## src/rtl/fsk_frame_ctrl.sv

```systemverilog
// Transmit frame sequencer: sync pattern, coded word, gap bits, sent MSB-first at BIT_DIV clocks per bit.
// Define FSK_PARITY_EN to insert an even-parity bit after the data field.
module fsk_frame_ctrl #(
  parameter int                WORD_W       = 12,
  parameter int                SYNC_W       = 8,
  parameter logic [SYNC_W-1:0] SYNC_PATTERN = 8'hA5,
  parameter int                BIT_DIV      = 16,
  parameter int                GAP_BITS     = 2
) (
  input  logic              clk,
  input  logic              reset,
  input  logic [WORD_W-1:0] word_in,
  input  logic              word_valid,
  output logic              word_ready,
  output logic              tx_bit,
  output logic              bit_strobe,
  output logic              frame_start,
  output logic              tx_active
);

`ifdef FSK_PARITY_EN
  localparam int PAR_BITS = 1;
`else
  localparam int PAR_BITS = 0;
`endif
  // The sync MSB goes straight into r_tx_bit on load, so the shifter holds only what follows it.
  localparam int SH_W     = SYNC_W - 1 + WORD_W + PAR_BITS;
  localparam int MAX_BITS = (WORD_W > SYNC_W) ? ((WORD_W > GAP_BITS) ? WORD_W : GAP_BITS)
                                              : ((SYNC_W > GAP_BITS) ? SYNC_W : GAP_BITS);
  localparam int BC_W     = $clog2(MAX_BITS + 1);
  localparam int DIV_W    = $clog2(BIT_DIV);

  localparam logic [DIV_W-1:0] DIV_LAST  = DIV_W'(BIT_DIV - 1);
  localparam logic [BC_W-1:0]  SYNC_LAST = BC_W'(SYNC_W - 1);
  localparam logic [BC_W-1:0]  WORD_LAST = BC_W'(WORD_W - 1);
  localparam logic [BC_W-1:0]  GAP_LAST  = BC_W'(GAP_BITS - 1);

  typedef enum logic [2:0] {S_IDLE, S_SYNC, S_DATA, S_PAR, S_GAP} state_t;

  state_t            r_state;
  state_t            w_next_state;
  logic [DIV_W-1:0]  r_div_cnt;
  logic [BC_W-1:0]   r_bit_cnt;
  logic              r_hold_full;
  logic [WORD_W-1:0] r_hold;
  logic [SH_W-1:0]   r_shift;
  logic              r_tx_bit;
  logic              w_bit_end;
  logic              w_state_last;
  logic              w_load;
  logic              w_accept;

  assign w_bit_end = (r_state != S_IDLE) && (r_div_cnt == DIV_LAST);
  assign w_accept  = word_valid && !r_hold_full;
  assign w_load    = (w_next_state == S_SYNC) && (r_state != S_SYNC);

  always_comb begin
    w_state_last = 1'b0;
    case (r_state)
      S_SYNC:  w_state_last = (r_bit_cnt == SYNC_LAST);
      S_DATA:  w_state_last = (r_bit_cnt == WORD_LAST);
      S_PAR:   w_state_last = 1'b1;
      S_GAP:   w_state_last = (r_bit_cnt == GAP_LAST);
      default: w_state_last = 1'b0;
    endcase
  end

  // State register and control counters
  always_ff @(posedge clk or posedge reset) begin
    if (reset) begin
      r_state     <= S_IDLE;
      r_div_cnt   <= '0;
      r_bit_cnt   <= '0;
      r_hold_full <= 1'b0;
      r_tx_bit    <= 1'b1;
    end else begin
      r_state <= w_next_state;
      if (r_state == S_IDLE || w_bit_end) r_div_cnt <= '0;
      else                                r_div_cnt <= r_div_cnt + DIV_W'(1);
      if (w_next_state != r_state) r_bit_cnt <= '0;
      else if (w_bit_end)          r_bit_cnt <= r_bit_cnt + BC_W'(1);
      if (w_load)        r_hold_full <= 1'b0;
      else if (w_accept) r_hold_full <= 1'b1;
      if (w_load)
        r_tx_bit <= SYNC_PATTERN[SYNC_W-1];
      else if (w_bit_end)
        r_tx_bit <= (w_next_state == S_GAP || w_next_state == S_IDLE) ? 1'b1 : r_shift[SH_W-1];
    end
  end

  // Data path: holding register and frame shifter carry no reset
  always_ff @(posedge clk) begin
    if (w_accept) r_hold <= word_in;
    if (w_load) begin
`ifdef FSK_PARITY_EN
      r_shift <= {SYNC_PATTERN[SYNC_W-2:0], r_hold, ^r_hold};
`else
      r_shift <= {SYNC_PATTERN[SYNC_W-2:0], r_hold};
`endif
    end else if (w_bit_end) begin
      r_shift <= {r_shift[SH_W-2:0], 1'b1};
    end
  end

  always_comb begin
    w_next_state = r_state;
    case (r_state)
      S_IDLE: if (r_hold_full) w_next_state = S_SYNC;
      S_SYNC: if (w_bit_end && w_state_last) w_next_state = S_DATA;
`ifdef FSK_PARITY_EN
      S_DATA: if (w_bit_end && w_state_last) w_next_state = S_PAR;
`else
      S_DATA: if (w_bit_end && w_state_last) w_next_state = S_GAP;
`endif
      S_PAR:  if (w_bit_end) w_next_state = S_GAP;
      S_GAP:  if (w_bit_end && w_state_last) w_next_state = r_hold_full ? S_SYNC : S_IDLE;
      default: w_next_state = S_IDLE;
    endcase
  end

  always_comb begin
    word_ready  = !r_hold_full;
    tx_bit      = r_tx_bit;
    tx_active   = (r_state != S_IDLE);
    bit_strobe  = (r_state != S_IDLE) && (r_div_cnt == '0);
    frame_start = (r_state == S_SYNC) && (r_bit_cnt == '0) && (r_div_cnt == '0);
  end

endmodule
```

## config.mk

```make
export PLATFORM = asap7
export DESIGN_NAME = fsk_frame_ctrl
export DESIGN_NICKNAME = d
export VERILOG_FILES = /design/src/rtl/fsk_frame_ctrl.sv
export SDC_FILE = /design/constraint.sdc
export NUM_CORES = 1
export LEC_CHECK = 0
export ABC_AREA = 1
export BUFFER_PORTS_ARGS = -buffer_cell BUFx2_ASAP7_75t_R
export CAP_MARGIN = 20
export CORE_ASPECT_RATIO = 0.8
export CORE_MARGIN = 3
export CORE_UTILIZATION = 50
export CORNER = TC
export CTS_BUF_LIST = BUFx16f_ASAP7_75t_R
export CTS_CLUSTER_SIZE = 20
export DETAILED_ROUTE_END_ITERATION = 7
export MAX_ROUTING_LAYER = M5
export PLACE_DENSITY_LB_ADDON = 0.05
export SYNTH_ARGS = -nofsm -noshare
export SYNTH_HDL_FRONTEND = slang
export SYNTH_SLANG_ARGS = --single-unit
```

## constraint.sdc

```tcl
# times in ps, capacitances in fF
create_clock -name clk -period 850 [get_ports clk]
set_input_delay 170 -clock clk [delete_from_list [all_inputs] [get_ports clk]]
set_output_delay 170 -clock clk [all_outputs]
set_load 5 [all_outputs]
```

==> results of run 1 <==
-- sequential cells by signal, summed over array words and instances (netlist names) --
register	cells
r_state	3
r_shift	19
tx_bit	1
r_hold_full	1
r_bit_cnt	4
r_div_cnt	4
r_hold	12
-- power by group --
part	internal, µW	switching, µW	leakage (µW)
Sequential	105	20.8	0.00920
Clock	41.6	24.0	0.00274
Combinational	49.5	59.7	0.0209
-- synth_stat cells, types with 3 or more instances --
cell and count:
DFFHQNx1_ASAP7_75t_R 31, AND3x1_ASAP7_75t_R 6, DFFASRHQNx1_ASAP7_75t_R 13, NAND2x1_ASAP7_75t_R 34, NAND2x2_ASAP7_75t_R 10, OAI21x1_ASAP7_75t_R 9
OA21x2_ASAP7_75t_R 4, NAND3x1_ASAP7_75t_R 4, INVx1_ASAP7_75t_R 28, NOR2x1_ASAP7_75t_R 61, BUFx2_ASAP7_75t_R 6, AO21x1_ASAP7_75t_R 27
OR3x1_ASAP7_75t_R 3, NOR2x2_ASAP7_75t_R 3, XOR2x2_ASAP7_75t_R 4, AND2x2_ASAP7_75t_R 9, AOI21x1_ASAP7_75t_R 21
-- cell families (layout without fill, tap and decap cells) --
family | Yosys count | in the layout | share of synthesized area [%]
flops | 44 | 44 | 38.1
simple gates | 134 | 134 | 35.5
buf+inv | 43 | 59 | 7.32
other cells | 1 | 13 | 0.119
xor+xnor | 4 | 4 | 1.75
compound gates | 61 | 61 | 17.1
-- through the flow --
step                      setup WS (ps)  cell area [µm²]  hold WS, ps
after detailed placement            286             38.9         55.5
after global routing                265             40.7         57.7
after floorplan                     455             37.1         53.4
after CTS                           288             40.7         55.6
after global placement              294             38.9         55.4
final                               290             40.7         55.1
-- layout make-up --
cell class	instances	share of cell area, %
Tie cell	13	1.40
Clock inverter	3	0.466
Tap cell	54	3.87
Sequential cell	44	34.3
Timing Repair Buffer	19	3.40
Inverter	32	3.65
Clock buffer	5	3.94
Multi-Input combinational cell	199	49.0
-- final timing paths --
kind,to
min in group asynchronous,r_div_cnt[0]
worst min-delay path,r_shift[0]
worst max register to register,r_shift[5]
max in group asynchronous,tx_bit
worst min register to register,r_shift[0]
worst max-delay path,r_shift[5]
-- critical path, cell delays in order, from the launching register on --
cell                     delay, ps
DFFASRHQNx1_ASAP7_75t_R        145
NAND2x2_ASAP7_75t_R             48
NOR2x1_ASAP7_75t_R              33
NOR2x2_ASAP7_75t_R              67
INVx2_ASAP7_75t_R               53
AOI21x1_ASAP7_75t_R             33
AOI21x1_ASAP7_75t_R             19
AOI21x1_ASAP7_75t_R             45
NOR2x2_ASAP7_75t_R              52
NAND2x1_ASAP7_75t_R             34
NAND2x2_ASAP7_75t_R             11
-- routing by layer --
layer / share of wire (%) / global-route usage [%] / wire length [µm] / vias to the layer above
M7: 0 / - / 0 / -
M6: 0 / - / 0 / 0
M5: 2.0 / 0.884 / 12 / 0
M4: 10 / 2.05 / 63 / 12
M3: 39 / 5.58 / 240 / 82
M2: 48 / 9.37 / 294 / 1209
M1: - / - / - / 936
==> impl_metrics.toml, run 1 <==
[outcome]
outcome = "complete, no violations"

[sta]
hold_viol = 0
period_needed_ps = 560
timing.clock.skew_ps = 2.77
timing.max_slew.rel_slack_pct = 26.9
drv_slew = 0
final-setup-viol-count = 0
final_period_utilization_pct = 65.9
achievable-frequency_ghz = 1.78
worstMarginPinSlew_ps = 234
setup_tns_ps = 0
grt_setup_unrepaired = "no"

[floorplanning]
design.portCount = 20
chipHeight_um = 13.7
dieArea_um2 = 213
die_width_um = 15.6
rows = 27
core_um2 = 69.3
floorplan.initialDensity_pct = 52.9

[drt]
dr_total_vias = 2239
drt_first_pass_iters = 3
route.detailed.vias_per_inst = 6.07
wl_per_cell_um = 1.66
detail_route.iter0.violations = 69
antenna_left = 0
totalWireLength_um = 611
remaining_design_rule_violation_count = 0

[place]
hpwl_detailed_um = 473
gpl.final_weighted_congestion = 0.601
place.port_buffers = 19
placedCellCount = 361

[cells_and_area]
fraction_of_final_layout_cells_sized_beyond_drive_strength_1_pct = 20.0
nFillCells = 385
n_antenna_cell = 0
layout.cells.most_common = "NOR2x1_ASAP7_75t_R"
layout-area-overhead-vs-synth_pct = 11.1
instances_no_fill = 369
layout_common_cells = "NOR2x1_ASAP7_75t_R, NAND2x1_ASAP7_75t_R, DFFHQNx1_ASAP7_75t_R, INVx1_ASAP7_75t_R, AO21x1_ASAP7_75t_R"
multiInputGateArea_um2 = 19.9
post-route-util_pct = 58.8
finalNetCount = 329
area.sequential_um2 = 14.0

[setup_path]
crit_path_launch = "r_state[0]"
reg2reg_setup_slack_ps = 290
required_ps = 885
worstSetupPathType = "reg2reg"
arrival_worst_endpoint_ps = 595
startpoint_type = "register"
worst_setup_path_end_kind = "register"
reg_to_reg_start = "r_state[0]"
reg2regPathDepth = 10
crit_fanout = 25

[logic_synthesis]
distinct_cell_type_count_of_the_synthesized_netlist = 28
synth_top_cell_area_share_pct = 24.7
share_of_the_yosys_chip_area_belonging_to_registers_pct = 38.1
synth_seq_cells = 44
syn_inst = 287
yosys-top-cells-area = "DFFHQNx1_ASAP7_75t_R, NOR2x1_ASAP7_75t_R, DFFASRHQNx1_ASAP7_75t_R"
synth-warning-count = 1
postSynthAreaPerCell_um2 = 0.128
yosys_most_used_dff = "DFFHQNx1_ASAP7_75t_R"
synth_area_um2 = 36.6
synth_top_cell_by_area = "DFFHQNx1_ASAP7_75t_R"
async_flop_share_pct = 29.5

[clock_tree]
cts_max_path_buffers = 2
clockRootBuffer = "BUFx16f_ASAP7_75t_R"
cts.repair_timing.setup_buffer_count = 0
numClockSinks = 44
cts.htree.levels = 2
cts.hold.buffers_added = 0
cts-resized-gates = 0
clk_transition_reported_paths_ps = 11
clock_latency_ps = 41
total_cts_buffers = 5
clock_tree_from_tritoncts = "built"

[grt]
grt_pass1_vias = 2047
gr-usage-all-layers_pct = 4.75
globalRouteOverflowTotal = 0
grt_first_pass_wirelength_um = 1010
pin_count_of_the_biggest_net_entering_global_routing = 26

[min_path]
worst_hold_startpoint = "r_shift[0]"
timing.hold.worst_path_depth = 1
worstHoldPathType = "reg2reg"

[power_and_ir_drop]
irDropWorstVdd_mv = 2.67
total_power_uw = 301
leakagePower_uw = 0.0328
p_per_area_mw_per_mm2 = 7390

[run]
cap_violations = 0
Power figures use the tool's default switching activity.
==> inputs of run 2 (changes only) <==
==> constraint.sdc (replaced) <==
# times in ps, capacitances in fF
create_clock -name clk -period 550 [get_ports clk]
set_input_delay 110 -clock clk [delete_from_list [all_inputs] [get_ports clk]]
set_output_delay 110 -clock clk [all_outputs]
set_load 5 [all_outputs]
==> impl_metrics.toml, run 2 (synthesized netlist as in run 1, its figures left out) <==
[setup_path]
crit_path_launch = "r_state[0]"
reg2regPathDepth = 9
endpoint = "r_bit_cnt[0]"
crit_family = "simple AND/OR/NAND/NOR gates"
worst_setup_path_end_kind = "register"
worstPathCellList = "NAND3x1 -> NAND2x1 -> NAND3x1 -> OAI21x1 -> NAND2x2 -> OAI21x1 -> OAI21x1 -> NAND3x1 -> NOR2x1"
max_stage_delay_ps = 120
timing.critical_path.slowest_stage_cell = "DFFASRHQNx1_ASAP7_75t_R"
arrival_worst_endpoint_ps = 492
crit_fanout = 15
worstSetupPathType = "reg2reg"
reg_to_reg_start = "r_state[0]"
cp.depth = 9
required_ps = 569
reg2reg_setup_slack_ps = 77
critical_path.n_buffers_inverters = 0
startpoint_type = "register"
reg2reg_to = "r_bit_cnt[0]"

[floorplanning]
chipHeight_um = 13.7
die_width_um = 15.6
dieArea_um2 = 213
core_um2 = 69.3
design.portCount = 20
rows = 27
floorplan.initialDensity_pct = 52.9

[drt]
route.detailed.vias_per_inst = 5.97
totalWireLength_um = 597
detailroute.wirelength.m3_um = 231
dr_total_vias = 2208
wl_m2_um = 287
remaining_design_rule_violation_count = 0
wl_per_cell_um = 1.61
drt_first_pass_iters = 2
detail_route.iter0.violations = 45
m4RoutedLength_um = 67
antenna_left = 0

[clock_tree]
cts_max_path_buffers = 2
cts.repair_timing.setup_buffer_count = 0
clock_tree_from_tritoncts = "built"
clockRootBuffer = "BUFx16f_ASAP7_75t_R"
cts.hold.buffers_added = 0
cts-resized-gates = 0
cts.htree.levels = 2
clk_transition_reported_paths_ps = 11
total_cts_buffers = 5
clock_latency_ps = 41
numClockSinks = 44

[power_and_ir_drop]
power_report.internal_total_uw = 304
p_per_area_mw_per_mm2 = 11400
irDropWorstVdd_mv = 3.93
p_sw_uw = 161
power.sequential.fraction_pct = 41.6
power.share.switching_pct = 34.7
combPwrFrac_pct = 36.7
leakagePower_uw = 0.0332
pwr-share-clk_pct = 21.7

[place]
place.port_buffers = 19
placedCellCount = 363
gpl.final_weighted_congestion = 0.584
hpwl_detailed_um = 460

[sta]
timing.clock.skew_ps = 2.37
grt_setup_unrepaired = "no"
period_needed_ps = 473
setup_tns_ps = 0
hold_viol = 0
final_period_utilization_pct = 85.9
drv_slew = 0
worstMarginPinSlew_ps = 161
timing.max_slew.rel_slack_pct = 49.7
achievable-frequency_ghz = 2.12
final-setup-viol-count = 0

[cells_and_area]
finalNetCount = 331
layout-area-overhead-vs-synth_pct = 11.5
fraction_of_final_layout_cells_sized_beyond_drive_strength_1_pct = 20.3
n_antenna_cell = 0
nFillCells = 389
regMostFlops = "r_shift"
layout.cells.most_common = "NOR2x1_ASAP7_75t_R"
largest_register_ffs = 19
instances_no_fill = 370
post-route-util_pct = 58.9
layout_common_cells = "NOR2x1_ASAP7_75t_R, NAND2x1_ASAP7_75t_R, DFFHQNx1_ASAP7_75t_R, INVx1_ASAP7_75t_R, AO21x1_ASAP7_75t_R"
layout_top_registers = "r_shift: 19 flops, r_hold: 12 flops"

[grt]
grt_pass1_vias = 2025
grt_first_pass_wirelength_um = 999
pin_count_of_the_biggest_net_entering_global_routing = 26
globalRouteOverflowTotal = 0
gr-usage-all-layers_pct = 4.60

[run]
cap_violations = 0

[outcome]
outcome = "complete, no violations"

[min_path]
worstHoldPathType = "reg2reg"
run 2: changes by cell type in the layout (fill, tap and decap cells not counted), sizes merged:
cell,change
BUF,+2
INV,-1
run 2: cell type report:
cell class	count	area, µm²	share of cell area (%)
clock buffers	5	1.60	3.93
clock inverters	2	0.146	0.357
inverters	32	1.49	3.64
multi-input cells	199	19.9	48.8
flip-flops and latches	44	14.0	34.2
well taps	54	1.57	3.86
tie cells	13	0.569	1.39
repair buffers	21	1.56	3.82
run 2: power by group through the flow:
stage	clock network [µW]	registers (µW)	logic, µW
global route	105	196	181
global placement	0	196	171
CTS	102	194	173
floorplan	0	192	160
detailed placement	0	196	171
finish	101	194	171
run 2: how the worst min path moves through the flow:
stage,start,endpoint,slack (ps),depth (start not counted)
floorplan,r_shift[0],r_shift[0],53,1
detailed placement,r_shift[0],r_shift[0],55,1
global placement,r_shift[0],r_shift[0],55,1
finish,r_shift[0],r_shift[0],55,1
global route,r_shift[0],r_shift[0],57,1
CTS,r_shift[0],r_shift[0],55,1
run 2: metal layers:
| metal | vias up | share of wire [%] | GRT usage, % |
|---|---|---|---|
| M1 | 939 | - | - |
| M2 | 1182 | 48 | 9.02 |
| M3 | 76 | 39 | 5.46 |
| M4 | 11 | 11 | 2.19 |
| M5 | 0 | 1.7 | 0.653 |
| M6 | 0 | 0 | - |
| M7 | - | 0 | - |
run 2: through the flow:
step	instance area, µm²	setup slack [ps]	hold WS [ps]	power, µW
after floorplan	37.1	180	53.4	352
after global placement	39.1	75.6	54.8	367
after detailed placement	39.1	76.5	55.3	367
after CTS	40.8	77.4	55.4	469
after global routing	40.8	60.8	56.9	482
final	40.8	77.3	54.8	465
==> inputs of run 3 (changes only) <==
--- a/config.mk
+++ b/config.mk
@@ -8,9 +8,11 @@
 export ABC_AREA = 1
 export BUFFER_PORTS_ARGS = -buffer_cell BUFx2_ASAP7_75t_R
 export CAP_MARGIN = 20
+export CELL_PAD_IN_SITES_DETAIL_PLACEMENT = 2
+export CELL_PAD_IN_SITES_GLOBAL_PLACEMENT = 2
 export CORE_ASPECT_RATIO = 0.8
 export CORE_MARGIN = 3
-export CORE_UTILIZATION = 50
+export CORE_UTILIZATION = 40
 export CORNER = TC
 export CTS_BUF_LIST = BUFx16f_ASAP7_75t_R
 export CTS_CLUSTER_SIZE = 20
==> impl_metrics.toml, run 3 (synthesized netlist as in run 1, its figures left out) <==
[drt]
drt_first_pass_iters = 2
dr_total_vias = 2229
route.detailed.vias_per_inst = 5.91
remaining_design_rule_violation_count = 0
detail_route.iter0.violations = 64
antenna_left = 0
totalWireLength_um = 711
wl_per_cell_um = 1.89

[floorplanning]
floorplan.initialDensity_pct = 42.5
design.portCount = 20
dieArea_um2 = 243
die_width_um = 16.7
chipHeight_um = 14.6
core_um2 = 86.2
rows = 30

[power_and_ir_drop]
irDropWorstVdd_mv = 4.69
pwr-share-clk_pct = 21.9
power.share.switching_pct = 35.2
p_sw_uw = 165
combPwrFrac_pct = 36.9
leakagePower_uw = 0.0332
power_report.internal_total_uw = 304
power.sequential.fraction_pct = 41.2
p_per_area_mw_per_mm2 = 11400

[grt]
gr-usage-all-layers_pct = 4.76
grt_first_pass_wirelength_um = 1160
globalRouteOverflowTotal = 0
pin_count_of_the_biggest_net_entering_global_routing = 26
grt_pass1_vias = 2259

[sta]
final-setup-viol-count = 0
drv_slew = 0
period_needed_ps = 443
grt_setup_unrepaired = "no"
timing.clock.skew_ps = 3.05
setup_ws_ps = 107
achievable-frequency_ghz = 2.26
hold_viol = 0
setup_tns_ps = 0
final_period_utilization_pct = 80.6
worstMarginPinSlew_ps = 150
timing.max_slew.rel_slack_pct = 53.0

[setup_path]
startpoint_type = "register"
worstSetupPathType = "reg2reg"
required_ps = 573
arrival_worst_endpoint_ps = 466
crit_fanout = 15
worst_setup_path_end_kind = "register"

[cells_and_area]
layout.cells.most_common = "NOR2x1_ASAP7_75t_R"
n_antenna_cell = 0
layout-area-overhead-vs-synth_pct = 12.1
fraction_of_final_layout_cells_sized_beyond_drive_strength_1_pct = 20.2
largest_register_ffs = 19
layout_top_registers = "r_shift: 19 flops, r_hold: 12 flops"
nFillCells = 580
regMostFlops = "r_shift"
layout_common_cells = "NOR2x1_ASAP7_75t_R, NAND2x1_ASAP7_75t_R, DFFHQNx1_ASAP7_75t_R, INVx1_ASAP7_75t_R, AO21x1_ASAP7_75t_R"
finalNetCount = 331

[clock_tree]
clock_tree_from_tritoncts = "built"
cts.repair_timing.setup_buffer_count = 0
total_cts_buffers = 5
clockRootBuffer = "BUFx16f_ASAP7_75t_R"
cts.htree.levels = 2
numClockSinks = 44
clock_latency_ps = 41
clk_transition_reported_paths_ps = 11
cts-resized-gates = 0
cts.hold.buffers_added = 0
cts_max_path_buffers = 2

[place]
gpl.final_weighted_congestion = 0.590
hpwl_detailed_um = 557
place.port_buffers = 19
post-place-ws_ps = 93.9

[outcome]
outcome = "complete, no violations"

[run]
cap_violations = 0

[min_path]
worstHoldPathType = "reg2reg"
==> run 3: cell count changes in the layout (fill, tap and decap cells not counted) <==
cell	before	now
INVx1_ASAP7_75t_R	28	29
==> run 3: final cells by class <==
| cell class | count | area (µm²) | share of cell area, % |
|---|---|---|---|
| Timing Repair Buffer | 21 | 1.56 | 3.80 |
| Clock buffer | 5 | 1.60 | 3.91 |
| Multi-Input combinational cell | 199 | 19.9 | 48.5 |
| Tap cell | 60 | 1.75 | 4.26 |
| Clock inverter | 3 | 0.190 | 0.462 |
| Inverter | 32 | 1.49 | 3.62 |
| Sequential cell | 44 | 14.0 | 34.0 |
| Tie cell | 13 | 0.569 | 1.38 |
==> run 3: per-layer routing <==
metal,vias up,global-route usage (%),part of all wire (%),routed length (µm)
M3,53,6.42,43,305
M4,16,1.94,7.3,52
M1,940,-,-,-
M7,-,-,0,0
M5,0,0.688,1.3,9
M6,0,-,0,0
M2,1220,8.80,48,343
==> run 3: power groups by stage <==
| stage | Sequential, µW | Clock, µW | Combinational, µW |
|---|---|---|---|
| after floorplan | 192 | 0 | 160 |
| final | 193 | 103 | 173 |
| after global routing | 196 | 107 | 184 |
| after CTS | 194 | 104 | 176 |
| after global placement | 195 | 0 | 172 |
| after detailed placement | 196 | 0 | 175 |
==> run 3: final timing paths <==
kind	startpoint	endpoint	cells past startpoint	slack (ps)
min reg2reg	r_shift[0]	r_shift[0]	1	55
max in group asynchronous	reset	tx_bit	2	396
max	r_state[0]	r_bit_cnt[3]	11	107
max reg2reg	r_state[0]	r_bit_cnt[3]	11	107
min in group asynchronous	reset	r_div_cnt[2]	2	97
min	r_shift[0]	r_shift[0]	1	55
==> run 3: critical path: stages, from the launching register on <==
cell                     delay (ps)
DFFASRHQNx1_ASAP7_75t_R          95
BUFx3_ASAP7_75t_R                53
NOR2x1_ASAP7_75t_R               23
OAI21x1_ASAP7_75t_R              16
NAND2x1_ASAP7_75t_R              14
NAND3x1_ASAP7_75t_R              22
OAI21x1_ASAP7_75t_R              16
NAND2x2_ASAP7_75t_R              31
OAI21x1_ASAP7_75t_R              17
OAI21x1_ASAP7_75t_R              70
NAND3x1_ASAP7_75t_R              42
NOR2x1_ASAP7_75t_R               17
==> run 3: per-stage QoR <==
step / hold slack (ps) / instance area (µm²) / total power (µW) / utilization, % / std cells
after CTS: 55.4 / 41.1 / 473 / 47.6 / 377
after global routing: 57.0 / 41.1 / 487 / 47.6 / 377
after detailed placement: 55.3 / 39.3 / 370 / 45.6 / 369
after global placement: 54.6 / 39.3 / 367 / 45.6 / 369
after floorplan: 53.4 / 37.1 / 352 / - / 299
final: 54.9 / 41.1 / 469 / 47.6 / 377
